<file path="src/rtl/cpu_pkg.sv">
// Shared definitions for the execute-stage multiply/divide unit.
//   md_state_e : state encoding of the mul/div sequencer (exposed for debug)
//   MD_*       : two-bit operation encodings driven by the decoder
//   MD_LATENCY : clock edges from the start edge until hi/lo and done are visible
package cpu_pkg;

    typedef enum logic [1:0] {
        ST_IDLE = 2'd0,
        ST_RUN  = 2'd1,
        ST_FIN  = 2'd2
    } md_state_e;

    localparam logic [1:0] MD_MULT  = 2'b00;
    localparam logic [1:0] MD_MULTU = 2'b01;
    localparam logic [1:0] MD_DIV   = 2'b10;
    localparam logic [1:0] MD_DIVU  = 2'b11;

    localparam int MD_LATENCY = 33;

endpackage

</file>
<file path="src/rtl/mul_div_unit_sign_fix.sv">
// md_sign_fix: combinational final-sign correction for the mul/div unit.
// The iterative datapath always works on magnitudes; this block restores
// the architectural signs before hi/lo are written.
// Ports:
//   is_div   : 1 = divide result, 0 = multiply result
//   neg_a    : dividend / multiplicand was negative (signed ops only)
//   neg_b    : divisor / multiplier was negative (signed ops only)
//   div_zero : divisor was zero; quotient stays all-ones, remainder = dividend
//   prod     : unsigned 2*WIDTH product magnitude
//   quot     : unsigned quotient magnitude
//   rem      : unsigned remainder magnitude
//   hi_fix   : value for HI (product high half or remainder)
//   lo_fix   : value for LO (product low half or quotient)
module md_sign_fix #(
    parameter int WIDTH = 32
) (
    input  logic               is_div,
    input  logic               neg_a,
    input  logic               neg_b,
    input  logic               div_zero,
    input  logic [2*WIDTH-1:0] prod,
    input  logic [WIDTH-1:0]   quot,
    input  logic [WIDTH-1:0]   rem,
    output logic [WIDTH-1:0]   hi_fix,
    output logic [WIDTH-1:0]   lo_fix
);

    logic [2*WIDTH-1:0] prod_s;
    logic [WIDTH-1:0]   quot_s;
    logic [WIDTH-1:0]   rem_s;

    always_comb begin
        prod_s = (neg_a ^ neg_b) ? (~prod + 1'b1) : prod;
        // A zero divisor yields all-ones regardless of operand signs.
        quot_s = ((neg_a ^ neg_b) && !div_zero) ? (~quot + 1'b1) : quot;
        // Remainder follows the dividend; with a zero divisor this recreates
        // the original dividend exactly (including the most negative value).
        rem_s  = neg_a ? (~rem + 1'b1) : rem;

        if (is_div) begin
            hi_fix = rem_s;
            lo_fix = quot_s;
        end else begin
            hi_fix = prod_s[2*WIDTH-1:WIDTH];
            lo_fix = prod_s[WIDTH-1:0];
        end
    end

endmodule

</file>
<file path="src/rtl/mul_div_unit.sv">
// mul_div_unit: iterative MULT/MULTU/DIV/DIVU unit owning the HI/LO pair.
// Handshake: start is sampled only in IDLE; busy is high from the edge after
// an accepted start until results are written; done pulses for exactly one
// cycle together with the new hi/lo, and that same cycle is already IDLE so a
// new start is accepted there. start outside IDLE is dropped, not queued.
// Ports:
//   clk, rst_n     : clock, asynchronous active-low reset
//   start, op      : operation request and encoding (cpu_pkg MD_*)
//   a, b           : rs / rt operands (dividend / divisor for divides)
//   hi_we, lo_we   : MTHI / MTLO enables, wdata is the write data (IDLE only)
//   busy, done     : status, done is a one-cycle pulse
//   hi, lo         : architectural HI / LO registers
//   dbg_state      : current sequencer state
module mul_div_unit
    import cpu_pkg::*;
#(
    parameter int WIDTH = 32,
    parameter int ITER  = 32
) (
    input  logic             clk,
    input  logic             rst_n,
    input  logic             start,
    input  logic [1:0]       op,
    input  logic [WIDTH-1:0] a,
    input  logic [WIDTH-1:0] b,
    input  logic             hi_we,
    input  logic             lo_we,
    input  logic [WIDTH-1:0] wdata,
    output logic             busy,
    output logic             done,
    output logic [WIDTH-1:0] hi,
    output logic [WIDTH-1:0] lo,
    output md_state_e        dbg_state
);

    localparam int CNT_W = $clog2(ITER);

    md_state_e          state;
    md_state_e          state_nxt;
    logic [CNT_W-1:0]   cnt;
    logic               accept;
    logic               last_iter;

    // Latched operation context
    logic               is_div_q;
    logic               neg_a_q;
    logic               neg_b_q;
    logic [WIDTH-1:0]   ma;        // multiplicand magnitude (mult)
    logic [WIDTH-1:0]   mb;        // divisor magnitude (div)

    // Shared accumulator: mult = {product high, multiplier/product low},
    // div = {partial remainder, dividend shifting into quotient}
    logic [WIDTH-1:0]   acc_hi;
    logic [WIDTH-1:0]   acc_lo;

    logic               a_neg_in;
    logic               b_neg_in;
    logic [WIDTH-1:0]   a_mag;
    logic [WIDTH-1:0]   b_mag;
    logic [WIDTH:0]     mul_sum;
    logic [WIDTH:0]     div_shift;
    logic               div_ok;
    logic [WIDTH-1:0]   fix_hi;
    logic [WIDTH-1:0]   fix_lo;

    // ---------------- sequencer ----------------
    always_ff @(posedge clk or negedge rst_n) begin
        if (!rst_n) begin
            state <= ST_IDLE;
        end else begin
            state <= state_nxt;
        end
    end

    always_comb begin
        state_nxt = state;
        accept    = 1'b0;
        last_iter = (cnt == CNT_W'(ITER - 1));
        case (state)
            ST_IDLE: begin
                if (start) begin
                    accept    = 1'b1;
                    state_nxt = ST_RUN;
                end
            end
            ST_RUN: begin
                if (last_iter) begin
                    state_nxt = ST_FIN;
                end
            end
            ST_FIN: begin
                state_nxt = ST_IDLE;
            end
            default: begin
                state_nxt = ST_IDLE;
            end
        endcase
    end

    assign busy      = (state != ST_IDLE);
    assign dbg_state = state;

    // ---------------- operand conditioning ----------------
    always_comb begin
        a_neg_in = ~op[0] & a[WIDTH-1];
        b_neg_in = ~op[0] & b[WIDTH-1];
        a_mag    = a_neg_in ? (~a + 1'b1) : a;
        b_mag    = b_neg_in ? (~b + 1'b1) : b;
    end

    // ---------------- iteration datapath ----------------
    always_comb begin
        // Shift-add: add the multiplicand when the current multiplier bit is
        // set, then shift the whole 2*WIDTH accumulator right by one.
        mul_sum   = {1'b0, acc_hi} + (acc_lo[0] ? {1'b0, ma} : '0);
        // Restoring division: WIDTH+1-bit trial remainder, since the shifted
        // remainder can reach 2*divisor-1.
        div_shift = {acc_hi, acc_lo[WIDTH-1]};
        div_ok    = (div_shift >= {1'b0, mb});
    end

    always_ff @(posedge clk or negedge rst_n) begin
        if (!rst_n) begin
            cnt      <= '0;
            is_div_q <= 1'b0;
            neg_a_q  <= 1'b0;
            neg_b_q  <= 1'b0;
            ma       <= '0;
            mb       <= '0;
            acc_hi   <= '0;
            acc_lo   <= '0;
        end else if (accept) begin
            cnt      <= '0;
            is_div_q <= op[1];
            neg_a_q  <= a_neg_in;
            neg_b_q  <= b_neg_in;
            ma       <= a_mag;
            mb       <= b_mag;
            acc_hi   <= '0;
            // Multiplier (mult) or dividend (div) is shifted out of acc_lo.
            acc_lo   <= op[1] ? a_mag : b_mag;
        end else if (state == ST_RUN) begin
            cnt <= last_iter ? '0 : cnt + 1'b1;
            if (is_div_q) begin
                // Remainder always fits WIDTH bits after the step (< divisor,
                // or a prefix of the dividend when the divisor is zero).
                acc_hi <= div_ok ? WIDTH'(div_shift - {1'b0, mb}) : div_shift[WIDTH-1:0];
                acc_lo <= {acc_lo[WIDTH-2:0], div_ok};
            end else begin
                acc_hi <= mul_sum[WIDTH:1];
                acc_lo <= {mul_sum[0], acc_lo[WIDTH-1:1]};
            end
        end
    end

    md_sign_fix #(.WIDTH(WIDTH)) u_sign_fix (
        .is_div   (is_div_q),
        .neg_a    (neg_a_q),
        .neg_b    (neg_b_q),
        .div_zero (mb == '0),
        .prod     ({acc_hi, acc_lo}),
        .quot     (acc_lo),
        .rem      (acc_hi),
        .hi_fix   (fix_hi),
        .lo_fix   (fix_lo)
    );

    // ---------------- architectural HI/LO ----------------
    always_ff @(posedge clk or negedge rst_n) begin
        if (!rst_n) begin
            hi   <= '0;
            lo   <= '0;
            done <= 1'b0;
        end else begin
            done <= (state == ST_FIN);
            if (state == ST_FIN) begin
                hi <= fix_hi;
                lo <= fix_lo;
            end else if (state == ST_IDLE && !start) begin
                // A write coinciding with an accepted start is dropped.
                if (hi_we) hi <= wdata;
                if (lo_we) lo <= wdata;
            end
        end
    end

endmodule

</file>
<file path="config.mk">
export PLATFORM = ihp-sg13g2
export DESIGN_NAME = mul_div_unit
export DESIGN_NICKNAME = d
export VERILOG_FILES = /design/src/rtl/cpu_pkg.sv /design/src/rtl/mul_div_unit_sign_fix.sv /design/src/rtl/mul_div_unit.sv
export SDC_FILE = /design/constraint.sdc
export NUM_CORES = 1
export LEC_CHECK = 0
export BUFFER_PORTS_ARGS = -buffer_cell sg13g2_buf_2
export CAP_MARGIN = 0
export CORE_UTILIZATION = 25
export DETAILED_ROUTE_END_ITERATION = 16
export HOLD_SLACK_MARGIN = 0.08
export PLACE_DENSITY_LB_ADDON = 0.3
export SLEW_MARGIN = 20
export SYNTH_ARGS = -nofsm -noshare
export SYNTH_HDL_FRONTEND = slang
export SYNTH_HIERARCHICAL = 1
export SYNTH_SLANG_ARGS = --single-unit
</file>
<file path="constraint.sdc">
create_clock -name clk -period 4.05 [get_ports clk]
set_clock_uncertainty 0.2 [all_clocks]
set_input_delay 0.6075 -clock clk [delete_from_list [all_inputs] [get_ports clk]]
set_output_delay 0.6075 -clock clk [all_outputs]
set_load 0.02 [all_outputs]
</file>
<file path="ihp-sg13g2_excerpts/config.mk">
# From ihp-sg13g2/config.mk (excerpt)
# The design's config.mk overrides what is set with ?=.
export DONT_USE_CELLS += \
sg13g2_lgcp_1 \
sg13g2_sighold \
sg13g2_slgcp_1 \
sg13g2_dfrbp_2
export IO_PLACER_V ?= Metal2
export IO_PLACER_H ?= Metal3
export CORE_MARGIN ?= 17.5
export PLACE_DENSITY ?= 0.65
export MIN_ROUTING_LAYER    ?= Metal2
export MAX_ROUTING_LAYER    ?= Metal5
</file>
<file path="ihp-sg13g2_excerpts/tech.lef">
# From ihp-sg13g2/lef/sg13g2_tech.lef (excerpt)
LAYER Metal2
  TYPE ROUTING ;
  DIRECTION VERTICAL ;
  PITCH 0.48 ;
  WIDTH 0.20 ;
END Metal2
LAYER Metal3
  TYPE ROUTING ;
  DIRECTION HORIZONTAL ;
  PITCH 0.42 ;
  WIDTH 0.20 ;
END Metal3
LAYER Metal4
  TYPE ROUTING ;
  DIRECTION VERTICAL ;
  PITCH 0.48 ;
  WIDTH 0.20 ;
END Metal4
LAYER Metal5
  TYPE ROUTING ;
  DIRECTION HORIZONTAL ;
  PITCH 0.42 ;
  WIDTH 0.20 ;
END Metal5
# From ihp-sg13g2/lef/sg13g2_stdcell.lef (excerpt)
SITE CoreSite
  CLASS CORE ;
  SIZE 0.48 BY 3.78 ;
END CoreSite
</file>
<file path="ihp-sg13g2_excerpts/setRC.tcl">
# From ihp-sg13g2/setRC.tcl (excerpt)
# kohm/um and pF/um, for estimates until the routed wires are extracted.
set_layer_rc -layer Metal2 -resistance 2.53519E-03 -capacitance 1.69121E-04
set_layer_rc -layer Metal3 -resistance 1.54329E-03 -capacitance 1.82832E-04
set_layer_rc -layer Metal4 -resistance 6.31424E-04 -capacitance 1.66454E-04
set_layer_rc -layer Metal5 -resistance 6.84051E-04 -capacitance 8.57431E-05
set_wire_rc -signal -resistance 2.07259E-03 -capacitance 1.73072E-04
set_wire_rc -clock -resistance 2.48603E-03 -capacitance 1.44812E-04
</file>
<file path="ihp-sg13g2_excerpts/cells.lib">
/* Excerpt of the cell library that the flow read, with its values unchanged. It holds, for a
   selection of cell families, the type with the most instances after synthesis of the first run. It
   also covers part of the worst setup path after synthesis of the first run. Delay tables are given
   for some arcs of that path, cut to the rows and columns near its slews and loads. Where several
   tables fit an arc's edges, the slowest sets its delay; tables that set no delay on this path are
   left out. Everything else is left out. */
/* ihp-sg13g2/lib/sg13g2_stdcell_typ_1p20V_25C.lib */
library (sg13g2_stdcell_typ_1p20V_25C) {
  delay_model : table_lookup;
  capacitive_load_unit (1,pf);
  leakage_power_unit : "1pW";
  time_unit : "1ns";
  voltage_unit : "1V";
  input_threshold_pct_fall : 50;
  input_threshold_pct_rise : 50;
  nom_temperature : 25;
  nom_voltage : 1.2;
  output_threshold_pct_fall : 50;
  output_threshold_pct_rise : 50;
  slew_lower_threshold_pct_fall : 20;
  slew_lower_threshold_pct_rise : 20;
  slew_upper_threshold_pct_fall : 80;
  slew_upper_threshold_pct_rise : 80;
  operating_conditions (sg13g2_stdcell_typ_1p20V_25C) {
    process : 1;
    temperature : 25;
    voltage : 1.2;
  }
  lu_table_template (TIMING_DELAY_7x7ds1) {
    variable_1 : input_net_transition;
    variable_2 : total_output_net_capacitance;
  }
  cell (sg13g2_a21oi_1) {
    area : 9.072;
    cell_leakage_power : 114.477;
    pin (Y) {
      direction : "output";
      function : "!((A1*A2)+B1)";
    }
    pin (A1) {
      direction : "input";
      capacitance : 0.00301392;
    }
    pin (A2) {
      direction : "input";
      capacitance : 0.00304949;
    }
    pin (B1) {
      direction : "input";
      capacitance : 0.00287829;
    }
  }
  cell (sg13g2_buf_1) {
    area : 7.2576;
    cell_leakage_power : 110.317;
    pin (X) {
      direction : "output";
      function : "A";
    }
    pin (A) {
      direction : "input";
      capacitance : 0.00226339;
    }
  }
  cell (sg13g2_buf_8) {
    area : 23.5872;
    pin (X) {
      direction : "output";
      function : "A";
      timing () {
        related_pin : "A";
        timing_sense : positive_unate;
        timing_type : combinational;
        cell_fall (TIMING_DELAY_7x7ds1) {
          index_1 ("0.0186, 0.0966");
          index_2 ("0.001, 0.1872");
          values ( \
            "0.0630408, 0.128584", \
            "0.100198, 0.166951" \
          );
        }
      }
    }
    pin (A) {
      direction : "input";
      capacitance : 0.00856578;
    }
  }
  cell (sg13g2_mux2_1) {
    area : 18.144;
    pin (X) {
      direction : "output";
      function : "(!S*A0)+(S*A1)";
      timing () {
        related_pin : "A0";
        timing_sense : positive_unate;
        timing_type : combinational;
        cell_fall (TIMING_DELAY_7x7ds1) {
          index_1 ("0.0186, 0.0966");
          index_2 ("0.001, 0.0234");
          values ( \
            "0.0971854, 0.171616", \
            "0.128783, 0.204304" \
          );
        }
      }
    }
    pin (A0) {
      direction : "input";
      capacitance : 0.00278055;
    }
    pin (A1) {
      direction : "input";
      capacitance : 0.00288461;
    }
    pin (S) {
      direction : "input";
      capacitance : 0.00505031;
    }
  }
  cell (sg13g2_nand2_1) {
    area : 7.2576;
    cell_leakage_power : 81.2456;
    pin (Y) {
      direction : "output";
      function : "!(A*B)";
    }
    pin (A) {
      direction : "input";
      capacitance : 0.00288593;
    }
    pin (B) {
      direction : "input";
      capacitance : 0.00297812;
    }
  }
  cell (sg13g2_nand2b_2) {
    area : 14.5152;
    pin (Y) {
      direction : "output";
      function : "!(!A_N*B)";
      timing () {
        related_pin : "B";
        timing_sense : negative_unate;
        timing_type : combinational;
        cell_fall (TIMING_DELAY_7x7ds1) {
          index_1 ("0.0186, 0.0966, 0.174");
          index_2 ("0.001, 0.0468, 0.078");
          values ( \
            "0.0274965, 0.129096, 0.195818", \
            "0.0485484, 0.170376, 0.237851", \
            "0.0602434, 0.206255, 0.277839" \
          );
        }
      }
    }
    pin (A_N) {
      direction : "input";
      capacitance : 0.00219968;
    }
    pin (B) {
      direction : "input";
      capacitance : 0.00561566;
    }
  }
  cell (sg13g2_nor2_1) {
    area : 7.2576;
    cell_leakage_power : 82.9235;
    pin (Y) {
      direction : "output";
      function : "!(A+B)";
      timing () {
        related_pin : "B";
        timing_sense : negative_unate;
        timing_type : combinational;
        cell_fall (TIMING_DELAY_7x7ds1) {
          index_1 ("0.0966, 0.174");
          index_2 ("0.001, 0.0234, 0.039");
          values ( \
            "0.0431965, 0.119781, 0.157191", \
            "0.0545436, 0.154157, 0.198188" \
          );
        }
      }
    }
    pin (A) {
      direction : "input";
      capacitance : 0.00304068;
    }
    pin (B) {
      direction : "input";
      capacitance : 0.00291906;
    }
  }
  cell (sg13g2_o21ai_1) {
    area : 9.072;
    cell_leakage_power : 126.64;
    pin (Y) {
      direction : "output";
      function : "!((A1+A2)*B1)";
    }
    pin (A1) {
      direction : "input";
      capacitance : 0.00337155;
    }
    pin (A2) {
      direction : "input";
      capacitance : 0.0033406;
    }
    pin (B1) {
      direction : "input";
      capacitance : 0.00320963;
    }
  }
  cell (sg13g2_or4_1) {
    area : 14.5152;
    pin (X) {
      direction : "output";
      function : "(A+B+C+D)";
      timing () {
        related_pin : "D";
        timing_sense : positive_unate;
        timing_type : combinational;
        cell_fall (TIMING_DELAY_7x7ds1) {
          index_1 ("0.0186, 0.0966, 0.174");
          index_2 ("0.001, 0.0234");
          values ( \
            "0.140717, 0.227439", \
            "0.166576, 0.253652", \
            "0.190548, 0.278023" \
          );
        }
      }
    }
    pin (A) {
      direction : "input";
      capacitance : 0.00258785;
    }
    pin (B) {
      direction : "input";
      capacitance : 0.00249715;
    }
    pin (C) {
      direction : "input";
      capacitance : 0.00246439;
    }
    pin (D) {
      direction : "input";
      capacitance : 0.00238229;
    }
  }
  cell (sg13g2_xnor2_1) {
    area : 14.5152;
    pin (Y) {
      direction : "output";
      function : "!(A^B)";
      timing () {
        related_pin : "B";
        timing_sense : positive_unate;
        timing_type : combinational;
        when : "A";
        cell_fall (TIMING_DELAY_7x7ds1) {
          index_1 ("0.0186, 0.0966");
          index_2 ("0.001, 0.0234");
          values ( \
            "0.0719399, 0.16319", \
            "0.103958, 0.197621" \
          );
        }
      }
    }
    pin (A) {
      direction : "input";
      capacitance : 0.00562179;
    }
    pin (B) {
      direction : "input";
      capacitance : 0.00508831;
    }
  }
}
</file>
The excerpt's cells in the synthesized netlist of the first run.
Cells by type: o21ai_1 (number 314, total area 2848.6 um^2); nand2_1 (number 312, total area 2264.4 um^2); a21oi_1 (number 284, total area 2576.4 um^2); buf_1 (number 264, total area 1916.0 um^2); nor2_1 (number 234, total area 1698.3 um^2); xnor2_1 (number 172, total area 2496.6 um^2); mux2_1 (number 73, total area 1324.5 um^2); or4_1 (number 11, total area 159.7 um^2); nand2b_2 (number 3, total area 43.5 um^2); buf_8 (number 1, total area 23.6 um^2); other types (24) (number 1133, total area 19687.9 um^2); all cells (number 2801, total area 35039.5 um^2).

Cell delays on the worst setup path before layout of the first run. Ideal clock, no wire load.

Kind: input -> register. Input arrival: 0.6075 ns.

Arc by arc: buf_8 (timing arc A->X, edges fall->fall, slew at the input 0.0000 ns, fanout 6, load capacitance 0.0172 pF, cell delay 0.0599 ns); or4_1 (timing arc A->X, edges fall->fall, slew at the input 0.0215 ns, fanout 1, load capacitance 0.0036 pF, cell delay 0.1972 ns); buf_4 (timing arc A->X, edges fall->fall, slew at the input 0.0438 ns, fanout 4, load capacitance 0.0140 pF, cell delay 0.0836 ns); nor4_2 (timing arc C->Y, edges fall->rise, slew at the input 0.0267 ns, fanout 3, load capacitance 0.0092 pF, cell delay 0.1433 ns); nand4_1 (timing arc D->Y, edges rise->fall, slew at the input 0.1393 ns, fanout 3, load capacitance 0.0074 pF, cell delay 0.1711 ns); or4_1 (timing arc D->X, edges fall->fall, slew at the input 0.1225 ns, fanout 1, load capacitance 0.0036 pF, cell delay 0.1845 ns); buf_4 (timing arc A->X, edges fall->fall, slew at the input 0.0444 ns, fanout 4, load capacitance 0.0111 pF, cell delay 0.0819 ns); or4_1 (timing arc D->X, edges fall->fall, slew at the input 0.0246 ns, fanout 2, load capacitance 0.0050 pF, cell delay 0.1583 ns); nand2b_2 (timing arc A_N->Y, edges fall->fall, slew at the input 0.0485 ns, fanout 3, load capacitance 0.0110 pF, cell delay 0.1217 ns); nor4_2 (timing arc D->Y, edges fall->rise, slew at the input 0.0506 ns, fanout 4, load capacitance 0.0122 pF, cell delay 0.1400 ns); nand3b_1 (timing arc B->Y, edges rise->fall, slew at the input 0.1642 ns, fanout 3, load capacitance 0.0111 pF, cell delay 0.1668 ns); nor3_2 (timing arc C->Y, edges fall->rise, slew at the input 0.1302 ns, fanout 2, load capacitance 0.0087 pF, cell delay 0.1128 ns); nand2b_2 (timing arc B->Y, edges rise->fall, slew at the input 0.1060 ns, fanout 4, load capacitance 0.0142 pF, cell delay 0.0859 ns); nor4_2 (timing arc D->Y, edges fall->rise, slew at the input 0.0680 ns, fanout 2, load capacitance 0.0053 pF, cell delay 0.1037 ns); nor2_1 (timing arc B->Y, edges rise->fall, slew at the input 0.1107 ns, fanout 1, load capacitance 0.0051 pF, cell delay 0.0599 ns); xnor2_1 (timing arc B->Y, edges fall->fall, slew at the input 0.0404 ns, fanout 2, load capacitance 0.0059 pF, cell delay 0.1010 ns); mux2_1 (timing arc A0->X, edges fall->fall, slew at the input 0.0560 ns, fanout 1, load capacitance 0.0032 pF, cell delay 0.1195 ns); o21ai_1 (timing arc A2->Y, edges fall->rise, slew at the input 0.0365 ns, fanout 1, load capacitance 0.0014 pF, cell delay 0.0681 ns).

Arrival time: 2.7667 ns. Data required time: 3.7217 ns. Path slack: 0.9550 ns.

==> out/metrics.cfg, run 1 <==
[outcome]
status = complete, no violations

[detailed_routing]
wl_metal3_mm = 54.9
num_vias = 19900
drtIter0Drc = 1087
antenna_left = 0
drt_wl_total_mm = 105
first_pass_iters = 5
routedWlPerCell_um = 34.6
route.metal4.wl_mm = 2.80
metal2_length_mm = 47.4
viasPerCell = 6.54
route.detailed.drc = 0

[critical_path]
crit_top_cell = nor4_1
critPathRequiredTime_ns = 4.00
crit_family = simple AND/OR/NAND/NOR gates
critPathMaxFanout = 8
criticalPathCategory = flop to flop
crit_buf_inv = 2
start_kind = flop
cp_data_arrival_time_ns = 3.12
crit_chain = buf_1, buf_1, a21o_1, nand3_1, nor4_1, and2_1, and4_1, a221oi_1, a21oi_1, nor3_1, a21oi_1, nor4_1, nor4_1, xnor2_1, nand2_1, xor2_1, o21ai_1
cpPeakStageDelay_ns = 0.30
endpoint_kind = flop
crit_slowest_cell = dfrbpq_1

[floorplanning]
nWellTaps = 0
boundaryPins = 171
die_y_um = 409
start_util = 0.253
core_um2 = 139000
rows = 98
die-area_um2 = 168000
fp.dieW_um = 409

[timing]
setup-violations-final = 0
setup_ws_ns = 0.878
tns_ns = 0
report.final.slew_viol_count = 0
fanout_violations = 0
timing_hold_violations_final = 0
fmax_ghz = 0.315
tightestPinTransition_ns = 0.667
rsz0062_at_grt = no
slew_headroom = 0.734
final.period_utilization = 0.783
period_needed_ns = 3.17

[final_layout]
area_growth_pct = 9.23
postLayoutCellArea_um2 = 38300
drive_above_1_share = 0.0750
antenna_cells = 0
nets = 3141

[clock_tree]
cts_buffers = 31
cts.repair.resized = 0
cts_hold_buf = 0
numClockSinks = 203
clock_latency_ns = 0.27
h-tree-depth = 2
root_buffer = buf_16
clockBufferDepth = 3
path_clk_slew_ns = 0.03
post-cts-setup-buffers = 0
tritoncts = done

[placed_design]
portBuffers = 170
place_area_um2 = 36700
hpwl_mm = 88.5
place_ws_ns = 0.619
place_congestion = 0.531

[logic_synthesis]
ys_seq_area_frac = 0.284
ys.flop_type = dfrbpq_1
synth.largest_area_cell = dfrbpq_1
synth.distinct_cells = 34
yosys-top-cells-count = o21ai_1, nand2_1, a21oi_1, buf_1, nor2_1
ys_ff_latch = 203
yosysMostFrequentCell = o21ai_1
yosys-top-cells-area = dfrbpq_1, o21ai_1, a21oi_1
syn_area_um2 = 35000
avgSynthCellArea_um2 = 12.5
yosysWarnings = 4
netlist_instances = 2801
synth_top_cell_area_share = 0.284
synth_fp_nets = 2904

[global_routing]
grt.overflow.total = 0
grt_first_pass_wirelength_mm = 153
antenna_found_initial = 0
grt_pass1_vias = 20200
grt_max_degree = 9
track_usage = 0.0795

[flow_run]
maxCapViolations = 0

[power_and_ir_drop]
p_leak_nw = 6390
ir_drop_mv = 8.43
powerDensity_nw_per_um2 = 392

[worst_hold_path]
min_path_type = flop to flop

[area by class of cell]
| type | instances | area, um^2 |
|---|---|---|
| Timing Repair Buffer | 497 | 3920 |
| Inverter | 87 | 475 |
| Clock buffer | 34 | 1540 |
| Fill cell | 9683 | 100000 |
| Multi-Input combinational cell | 2218 | 22400 |
| Sequential cell | 203 | 9940 |
[layer usage]
metal,share of wire,track usage,vias up
Metal5,0.0012,0,-
Metal4,0.027,0.000647,13
Metal3,0.52,0.151,417
Metal2,0.45,0.167,9318
Metal1,-,-,10100
[sequential cells by signal, summed over array words and instances (netlist names)]
register   cells
done           1
cnt            5
neg_b_q        1
is_div_q       1
ma            32
neg_a_q        1
acc_hi        32
acc_lo        32
lo            32
dbg_state      2
hi            32
mb            32
[path summary, 6_finish.rpt]
| check | startpoint | endpoint | slack [ns] | cells after the start |
|---|---|---|---|---|
| worst max-delay path | acc_lo[0]$_DFFE_PN0P_ | acc_hi[30]$_DFFE_PN0P_ | 0.88 | 17 |
| worst min-delay path | ma[7]$_DFFE_PN0P_ | ma[7]$_DFFE_PN0P_ | 0.09 | 2 |
| worst max register to register | acc_lo[0]$_DFFE_PN0P_ | acc_hi[30]$_DFFE_PN0P_ | 0.88 | 17 |
| worst min register to register | ma[7]$_DFFE_PN0P_ | ma[7]$_DFFE_PN0P_ | 0.09 | 2 |
| max in group asynchronous | rst_n | mb[2]$_DFFE_PN0P_ | 2.19 | 5 |
| min in group asynchronous | rst_n | hi[23]$_DFFE_PN0P_ | 0.62 | 2 |
[logic make-up after synthesis]
logic type / share of synthesized area
and+or+nand+nor: 0.284
muxes: 0.0378
buffers and inverters: 0.0771
AOI/OAI and AO/OA: 0.200
xor gates and xnor gates: 0.117
DFF: 0.284
[layout by cell type, fill, tap and decap left out, drive strengths merged]
| cell type | netlist | routed |
|---|---|---|
| nor2 | 234 | 234 |
| nor2b | 57 | 57 |
| nand3b | 11 | 11 |
| nand2b | 59 | 59 |
| a22oi | 52 | 52 |
| and2 | 127 | 127 |
| xnor2 | 172 | 172 |
| nor3 | 77 | 77 |
| xor2 | 111 | 111 |
| and3 | 19 | 19 |
| a221oi | 42 | 42 |
| mux2 | 73 | 73 |
| dfrbpq | 203 | 203 |
| nor4 | 62 | 62 |
| a21o | 32 | 32 |
| nand2 | 313 | 313 |
| buf | 293 | 531 |
| a21oi | 284 | 284 |
| nand4 | 23 | 23 |
| or4 | 11 | 11 |
| and4 | 11 | 11 |
| o21ai | 314 | 314 |
| nand3 | 86 | 86 |
| or3 | 14 | 14 |
| inv | 87 | 87 |
| or2 | 34 | 34 |
[where the power goes]
group          switching, mW  internal (mW)  total (mW)
clock                  0.684           1.22        1.91
combinational           4.88           3.26        8.14
sequential             0.856           4.08        4.93
total                   6.42           8.56        15.0
[worst register-to-register path, delay by kind of cell, from the launching register on]
family	cells	stage delay, ns
simple gates	8	1.23
compound gates	5	0.72
buf+inv	2	0.36
flops	1	0.30
xor+xnor	2	0.24
[per-stage QoR]
| stage | total power [mW] | hold slack (ns) | instances | utilization |
|---|---|---|---|---|
| 2_1_floorplan | 10.5 | 0.0722 | 2801 | - |
| 3_3_place_gp | 13.0 | 0.0727 | 3005 | 0.265 |
| 3_5_place_dp | 13.0 | 0.0824 | 3005 | 0.265 |
| 4_1_cts | 14.9 | 0.0902 | 3039 | 0.276 |
| 5_1_grt | 16.0 | 0.109 | 3039 | 0.276 |
| 6_report | 15.0 | 0.0883 | 3039 | 0.276 |
Power figures use the tool's default switching activity.
==> run 2, diff against run 1 <==
--- a/config.mk
+++ b/config.mk
@@ -5,6 +5,7 @@
 export SDC_FILE = /design/constraint.sdc
 export NUM_CORES = 1
 export LEC_CHECK = 0
+export ABC_AREA = 1
 export BUFFER_PORTS_ARGS = -buffer_cell sg13g2_buf_2
 export CAP_MARGIN = 0
 export CORE_UTILIZATION = 25
==> constraint.sdc (replaced) <==
create_clock -name clk -period 2.85 [get_ports clk]
set_clock_uncertainty 0.2 [all_clocks]
set_input_delay 0.4275 -clock clk [delete_from_list [all_inputs] [get_ports clk]]
set_output_delay 0.4275 -clock clk [all_outputs]
set_load 0.02 [all_outputs]
==> out/metrics.cfg, run 2 <==
[logic_synthesis]
ys_ff_latch = 203  ; unchanged
avgSynthCellArea_um2 = 12.2  ; -2.3%
ys.flop_type = dfrbpq_1
yosys-top-cells-area = dfrbpq_1, o21ai_1, nand2_1
synth_fp_nets = 2716  ; -6.5%
synth.distinct_cells = 39  ; +15%
yosys-top-cells-count = nand2_1, o21ai_1, a21oi_1, nor2_1, inv_1
yosysWarnings = 4  ; unchanged
ys_seq_area_frac = 0.311  ; +0.0276
synth_top_cell_area_share = 0.311  ; +0.0276
synth.largest_area_cell = dfrbpq_1
yosysMostFrequentCell = nand2_1
netlist_instances = 2613  ; -6.7%
syn_area_um2 = 31900  ; -8.9%

[power_and_ir_drop]
p_sw_frac = 0.421  ; -0.00742
p_total_mw = 23.3  ; +55%
p_int_mw = 13.5  ; +57%
powerDensity_nw_per_um2 = 568  ; +45%
pwr-share-seq = 0.289  ; -0.040
ir_drop_mv = 32.9  ; +290%
pwr-share-comb = 0.597  ; +0.054
clock_power_share = 0.115  ; -0.013
p_sw_mw = 9.81  ; +53%
p_leak_nw = 5530  ; -13%

[detailed_routing]
antenna_left = 0  ; unchanged
first_pass_iters = 5  ; unchanged
drt_wl_total_mm = 95.7  ; -9.0%
routedWlPerCell_um = 26.9  ; -22%
viasPerCell = 5.68  ; -13%
drtIter0Drc = 1033  ; -5.0%
route.detailed.drc = 0  ; unchanged
num_vias = 20200  ; +1.7%

[timing]
final.period_utilization = 1.24  ; +0.458
report.final.slew_viol_count = 0  ; unchanged
setup-violations-final = 66  ; +66
fanout_violations = 0  ; unchanged
timing_hold_violations_final = 0  ; unchanged
tightestPinTransition_ns = 0.443  ; -0.224 ns
setup_ws_ns = -0.687  ; -1.57 ns
timing.hold.ws_ns = 0.0921  ; +0.00386 ns
fmax_ghz = 0.283  ; -10%
rsz0062_at_grt = yes
period_needed_ns = 3.54  ; +0.365 ns
slew_headroom = 0.823  ; +0.0894

[floorplanning]
die_y_um = 392  ; -4.1%
core_um2 = 127000  ; -8.4%
nWellTaps = 0  ; unchanged
boundaryPins = 171  ; unchanged
fp.dieW_um = 392  ; -4.1%
die-area_um2 = 154000  ; -8.1%
rows = 94  ; -4.1%
start_util = 0.252  ; -0.00129

[worst_hold_path]
min_path_type = flop to flop
hp-start = cnt[2]$_DFFE_PN0P_

[critical_path]
crit_path_start = acc_hi[0]$_DFFE_PN0P_
criticalPathCategory = flop to flop
endpoint_kind = flop
crit_slowest_cell = dfrbpq_2
r2r-start = acc_hi[0]$_DFFE_PN0P_
crit_buf_inv = 36  ; +34
cpPeakStageDelay_ns = 0.20  ; -0.10 ns
start_kind = flop
critPathMaxFanout = 4  ; -4
crit_family = buffers and inverters
cp_data_arrival_time_ns = 3.48  ; +0.36 ns
critPathRequiredTime_ns = 2.79  ; -1.21 ns
crit_top_cell = buf_1

[clock_tree]
cts_buffers = 31  ; unchanged
root_buffer = buf_16
tritoncts = done
cts_hold_buf = 0  ; unchanged
clockBufferDepth = 3  ; unchanged
clock_latency_ns = 0.27  ; about the same
numClockSinks = 203  ; unchanged
path_clk_slew_ns = 0.03  ; about the same
h-tree-depth = 2  ; unchanged

[final_layout]
drive_above_1_share = 0.163  ; +0.0875
utilization = 0.323  ; +0.0464
fin_cells = 3562  ; +17%
antenna_cells = 0  ; unchanged
layout_common_cells = buf_1, nand2_1, o21ai_1
area_growth_pct = 28.2
layout_commonest_cell = buf_1
nets = 3664  ; +17%
n_fill_cell = 8754  ; -9.6%

[global_routing]
antenna_found_initial = 0  ; unchanged
grt_max_degree = 9  ; unchanged
grt.overflow.total = 0  ; unchanged
grt_pass1_vias = 20200  ; +0.26%
grt_first_pass_wirelength_mm = 142  ; -6.9%
track_usage = 0.0792  ; -0.000293

[placed_design]
hpwl_mm = 76.3  ; -14%
place_congestion = 0.497  ; -6.4%
placedCellCount = 3227  ; +7.4%
portBuffers = 170  ; unchanged
place_ws_ns = -0.672  ; -1.29 ns

[outcome]
violations = negative setup slack
status = finished, violations left

[flow_run]
maxCapViolations = 0  ; unchanged

run 2: cell types whose count changed after synthesis, sizes merged, moves of 28 or more:
cell | previous run | this run
xor2 | 111 | 30
nand3 | 86 | 131
mux2 | 73 | 4
nand2 | 313 | 456
buf | 293 | 157
and2 | 127 | 34
or2 | 34 | 6
nor4 | 62 | 13
inv | 87 | 268
xnor2 | 172 | 75
nor2 | 234 | 269
run 2: area by class of cell:
cell class,count,area [um^2],share of cell area
clock buffers,34,1540,0.0377
multi-input cells,1984,18900,0.462
flip-flops and latches,203,9960,0.243
repair buffers,1073,8900,0.217
inverters,268,1640,0.0401
run 2: worst paths after layout:
check / slack (ns) / end / depth (start not counted)
min in group asynchronous: 0.42 / acc_hi[26]$_DFFE_PN0P_ / 2
worst max-delay path: -0.69 / acc_hi[1]$_DFFE_PN0P_ / 43
worst max register to register: -0.69 / acc_hi[1]$_DFFE_PN0P_ / 43
worst min-delay path: 0.09 / cnt[2]$_DFFE_PN0P_ / 2
max in group asynchronous: 1.46 / acc_hi[5]$_DFFE_PN0P_ / 5
worst min register to register: 0.09 / cnt[2]$_DFFE_PN0P_ / 2
run 2: cells by family (layout without fill, tap and decap cells):
group	after synthesis	after routing	share of synthesized area
AOI/OAI and AO/OA	756	756	0.228
xor gates and xnor gates	105	105	0.0477
buffers and inverters	426	1375	0.113
DFF	203	203	0.311
muxes	4	4	0.00227
and+or+nand+nor	1119	1119	0.298
run 2: metal layers:
layer   global-route usage  up-vias  routed length, um
Metal4             0.00163        6               2900
Metal2               0.170     9033              44000
Metal3               0.145      455              48500
Metal5            0.000820        -                278
Metal1                   -    10700                  -
run 2: stage by stage:
stage | setup TNS, ns | area (um^2)
after global placement | -23.99 | 36200
after global routing | -48.57 | 41000
after detailed placement | -25.66 | 36200
after floorplan | -2.86 | 32100
after CTS | -16.39 | 40500
final | -30.26 | 41000
run 2: worst min-delay path, stage by stage, from the launching register on:
cell      delay (ns)
dfrbpq_1        0.17
a21oi_1         0.05
nor3_1          0.03
run 2: timing repair:
| item | in CTS | in global routing |
|---|---|---|
| setup buffers | 334 | 122 |
| resized for setup | 60 | 122 |
| setup endpoints to repair | 64 | 113 |
| pin swaps | 35 | 103 |
run 2: power groups by stage:
| stage | Sequential, mW | Combinational (mW) | Clock, mW |
|---|---|---|---|
| 2_1_floorplan | 6.86 | 8.24 | 0 |
| 3_3_place_gp | 6.75 | 12.0 | 0 |
| 3_5_place_dp | 6.76 | 12.0 | 0 |
| 4_1_cts | 6.74 | 13.0 | 2.70 |
| 5_1_grt | 6.88 | 15.4 | 2.81 |
| 6_report | 6.72 | 13.9 | 2.67 |
==> run 3, diff against run 2 <==
--- a/config.mk
+++ b/config.mk
@@ -5,7 +5,6 @@
 export SDC_FILE = /design/constraint.sdc
 export NUM_CORES = 1
 export LEC_CHECK = 0
-export ABC_AREA = 1
 export BUFFER_PORTS_ARGS = -buffer_cell sg13g2_buf_2
 export CAP_MARGIN = 0
 export CORE_UTILIZATION = 25
==> out/metrics.cfg, run 3 (same netlist as run 1, synthesis figures left out) <==
[detailed_routing]
antenna_left = 0  ; unchanged
first_pass_iters = 4  ; -1
drtIter0Drc = 1158  ; +12%
routedWlPerCell_um = 33.4  ; +24%
num_vias = 20700  ; +2.2%
route.detailed.drc = 0  ; unchanged
drt_wl_total_mm = 108  ; +13%
viasPerCell = 6.38  ; +12%

[worst_hold_path]
min_path_type = flop to flop

[timing]
report.final.slew_viol_count = 0  ; unchanged
slew_headroom = 0.787  ; -0.0366
final.period_utilization = 0.997  ; -0.244
timing_hold_violations_final = 0  ; unchanged
fanout_violations = 0  ; unchanged
rsz0062_at_grt = yes
period_needed_ns = 2.84  ; -0.697 ns
setup_ws_ns = 0.00941  ; +0.697 ns
setup-violations-final = 0  ; -100%
tns_ns = 0  ; +30.26 ns
fmax_ghz = 0.352  ; +25%
tightestPinTransition_ns = 0.535  ; +0.0918 ns

[placed_design]
portBuffers = 170  ; unchanged
place_congestion = 0.529  ; +6.4%
place_ws_ns = -0.0972  ; +0.574 ns
hpwl_mm = 90.9  ; +19%

[clock_tree]
tritoncts = done
cts_buffers = 31  ; unchanged
numClockSinks = 203  ; unchanged
h-tree-depth = 2  ; unchanged
cts_hold_buf = 0  ; unchanged
clock_latency_ns = 0.27  ; about the same
clockBufferDepth = 3  ; unchanged
root_buffer = buf_16
path_clk_slew_ns = 0.03  ; about the same

[floorplanning]
boundaryPins = 171  ; unchanged
fp.dieW_um = 409  ; +4.3%
die_y_um = 409  ; +4.3%
die-area_um2 = 168000  ; +8.8%
start_util = 0.253  ; +0.00129
core_um2 = 139000  ; +9.2%
nWellTaps = 0  ; unchanged
rows = 98  ; +4.3%

[final_layout]
antenna_cells = 0  ; unchanged
layout_commonest_cell = buf_1
layout_common_cells = buf_1, o21ai_1, nand2_1
nets = 3338  ; -8.9%
drive_above_1_share = 0.0921  ; -0.0705
area_growth_pct = 14.4

[critical_path]
crit_buf_inv = 3  ; -92%
crit_family = compound AO/OA/AOI/OAI gates
criticalPathCategory = flop to flop
cpPeakStageDelay_ns = 0.21  ; about the same
endpoint_kind = flop
critPathRequiredTime_ns = 2.80  ; about the same
crit_chain = buf_8, nand2b_1, and4_1, a221oi_1, or2_1, nand3_1, buf_8, a221oi_1, o21ai_1, a21o_1, a221oi_1, o21ai_1, buf_2, a21o_1, a221oi_1, a221oi_1, nand2_1
cp_data_arrival_time_ns = 2.79  ; -0.69 ns
crit_slowest_cell = a221oi_1
critPathMaxFanout = 6  ; +2
crit_top_cell = a221oi_1
start_kind = flop

[flow_run]
maxCapViolations = 0  ; unchanged

[global_routing]
antenna_found_initial = 0  ; unchanged
grt_max_degree = 9  ; unchanged
grt.overflow.total = 0  ; unchanged
track_usage = 0.0813  ; +0.00208
grt_first_pass_wirelength_mm = 156  ; +10%
grt_pass1_vias = 20800  ; +2.9%

[outcome]
status = complete, no violations

[power_and_ir_drop]
powerDensity_nw_per_um2 = 553  ; -2.7%
ir_drop_mv = 21.2  ; -36%
p_leak_nw = 6280  ; +13%

==> run 3: cell types whose count changed in the layout (fill, tap and decap cells not counted), sizes merged, moves of 21 or more <==
| cell | before | now |
|---|---|---|
| or2 | 6 | 34 |
| nor2 | 269 | 234 |
| xor2 | 30 | 111 |
| a221oi | 18 | 42 |
| nand2 | 456 | 313 |
| buf | 1107 | 728 |
| and2 | 34 | 127 |
| o21ai | 339 | 314 |
| mux2 | 4 | 73 |
| nor4 | 13 | 62 |
| nand3 | 131 | 86 |
| xnor2 | 75 | 172 |
| a21o | 53 | 32 |
| inv | 268 | 88 |
==> run 3: path summary, 6_finish.rpt <==
check                                 startpoint                      to  slack [ns]  cells after the start
min                           lo[15]$_DFFE_PN0P_      lo[15]$_DFFE_PN0P_         0.1                      2
max                        acc_hi[8]$_DFFE_PN0P_  acc_hi[22]$_DFFE_PN0P_       0.009                     17
max in group asynchronous                  rst_n  acc_hi[24]$_DFFE_PN0P_        1.42                      4
min in group asynchronous                  rst_n      ma[21]$_DFFE_PN0P_        0.46                      2
min reg2reg                   lo[15]$_DFFE_PN0P_      lo[15]$_DFFE_PN0P_         0.1                      2
max reg2reg                acc_hi[8]$_DFFE_PN0P_  acc_hi[22]$_DFFE_PN0P_       0.009                     17
==> run 3: area by class of cell <==
class / count / area (um^2)
fillers: 9677 / 98400
multi-input cells: 2218 / 22500
inverters: 87 / 475
flip-flops and latches: 203 / 9960
repair buffers: 694 / 5610
clock buffers: 34 / 1520
clock inverters: 1 / 7.26
==> run 3: timing repair <==
item,in CTS,in global routing
setup buffers,0,25
endpoints found under the setup margin,0,34
resized for setup,0,37
==> run 3: worst reg2reg max path, stage by stage, from the launching register on <==
cell	delay, ns
dfrbpq_2	0.19
buf_8	0.08
nand2b_1	0.10
and4_1	0.14
a221oi_1	0.19
or2_1	0.13
nand3_1	0.12
buf_8	0.12
a221oi_1	0.22
o21ai_1	0.14
a21o_1	0.14
a221oi_1	0.21
o21ai_1	0.16
buf_2	0.12
a21o_1	0.14
a221oi_1	0.18
a221oi_1	0.09
nand2_1	0.06
==> run 3: routing by layer <==
| layer | wire length (um) | part of all wire | GRT usage |
|---|---|---|---|
| Metal4 | 2450 | 0.023 | 0.000199 |
| Metal2 | 49000 | 0.45 | 0.170 |
| Metal3 | 56400 | 0.52 | 0.155 |
| Metal5 | 49 | 0.00045 | 0 |
==> run 3: through the flow <==
stage	power, mW	cell area [um^2]	hold WS [ns]	utilization	cells
floorplan	14.9	35000	0.0722	-	2801
global placement	19.0	38200	0.0906	0.276	3178
detailed placement	19.0	38200	0.0931	0.276	3178
CTS	21.8	39700	0.104	0.287	3213
global route	23.7	40100	0.118	0.289	3237
finish	22.2	40100	0.0982	0.289	3237
==> run 3: power by group <==
group	internal, mW	switching (mW)	total, mW
clock	1.71	0.973	2.69
sequential	5.81	1.16	6.96
combinational	5.22	7.30	12.5
total	12.7	9.44	22.2
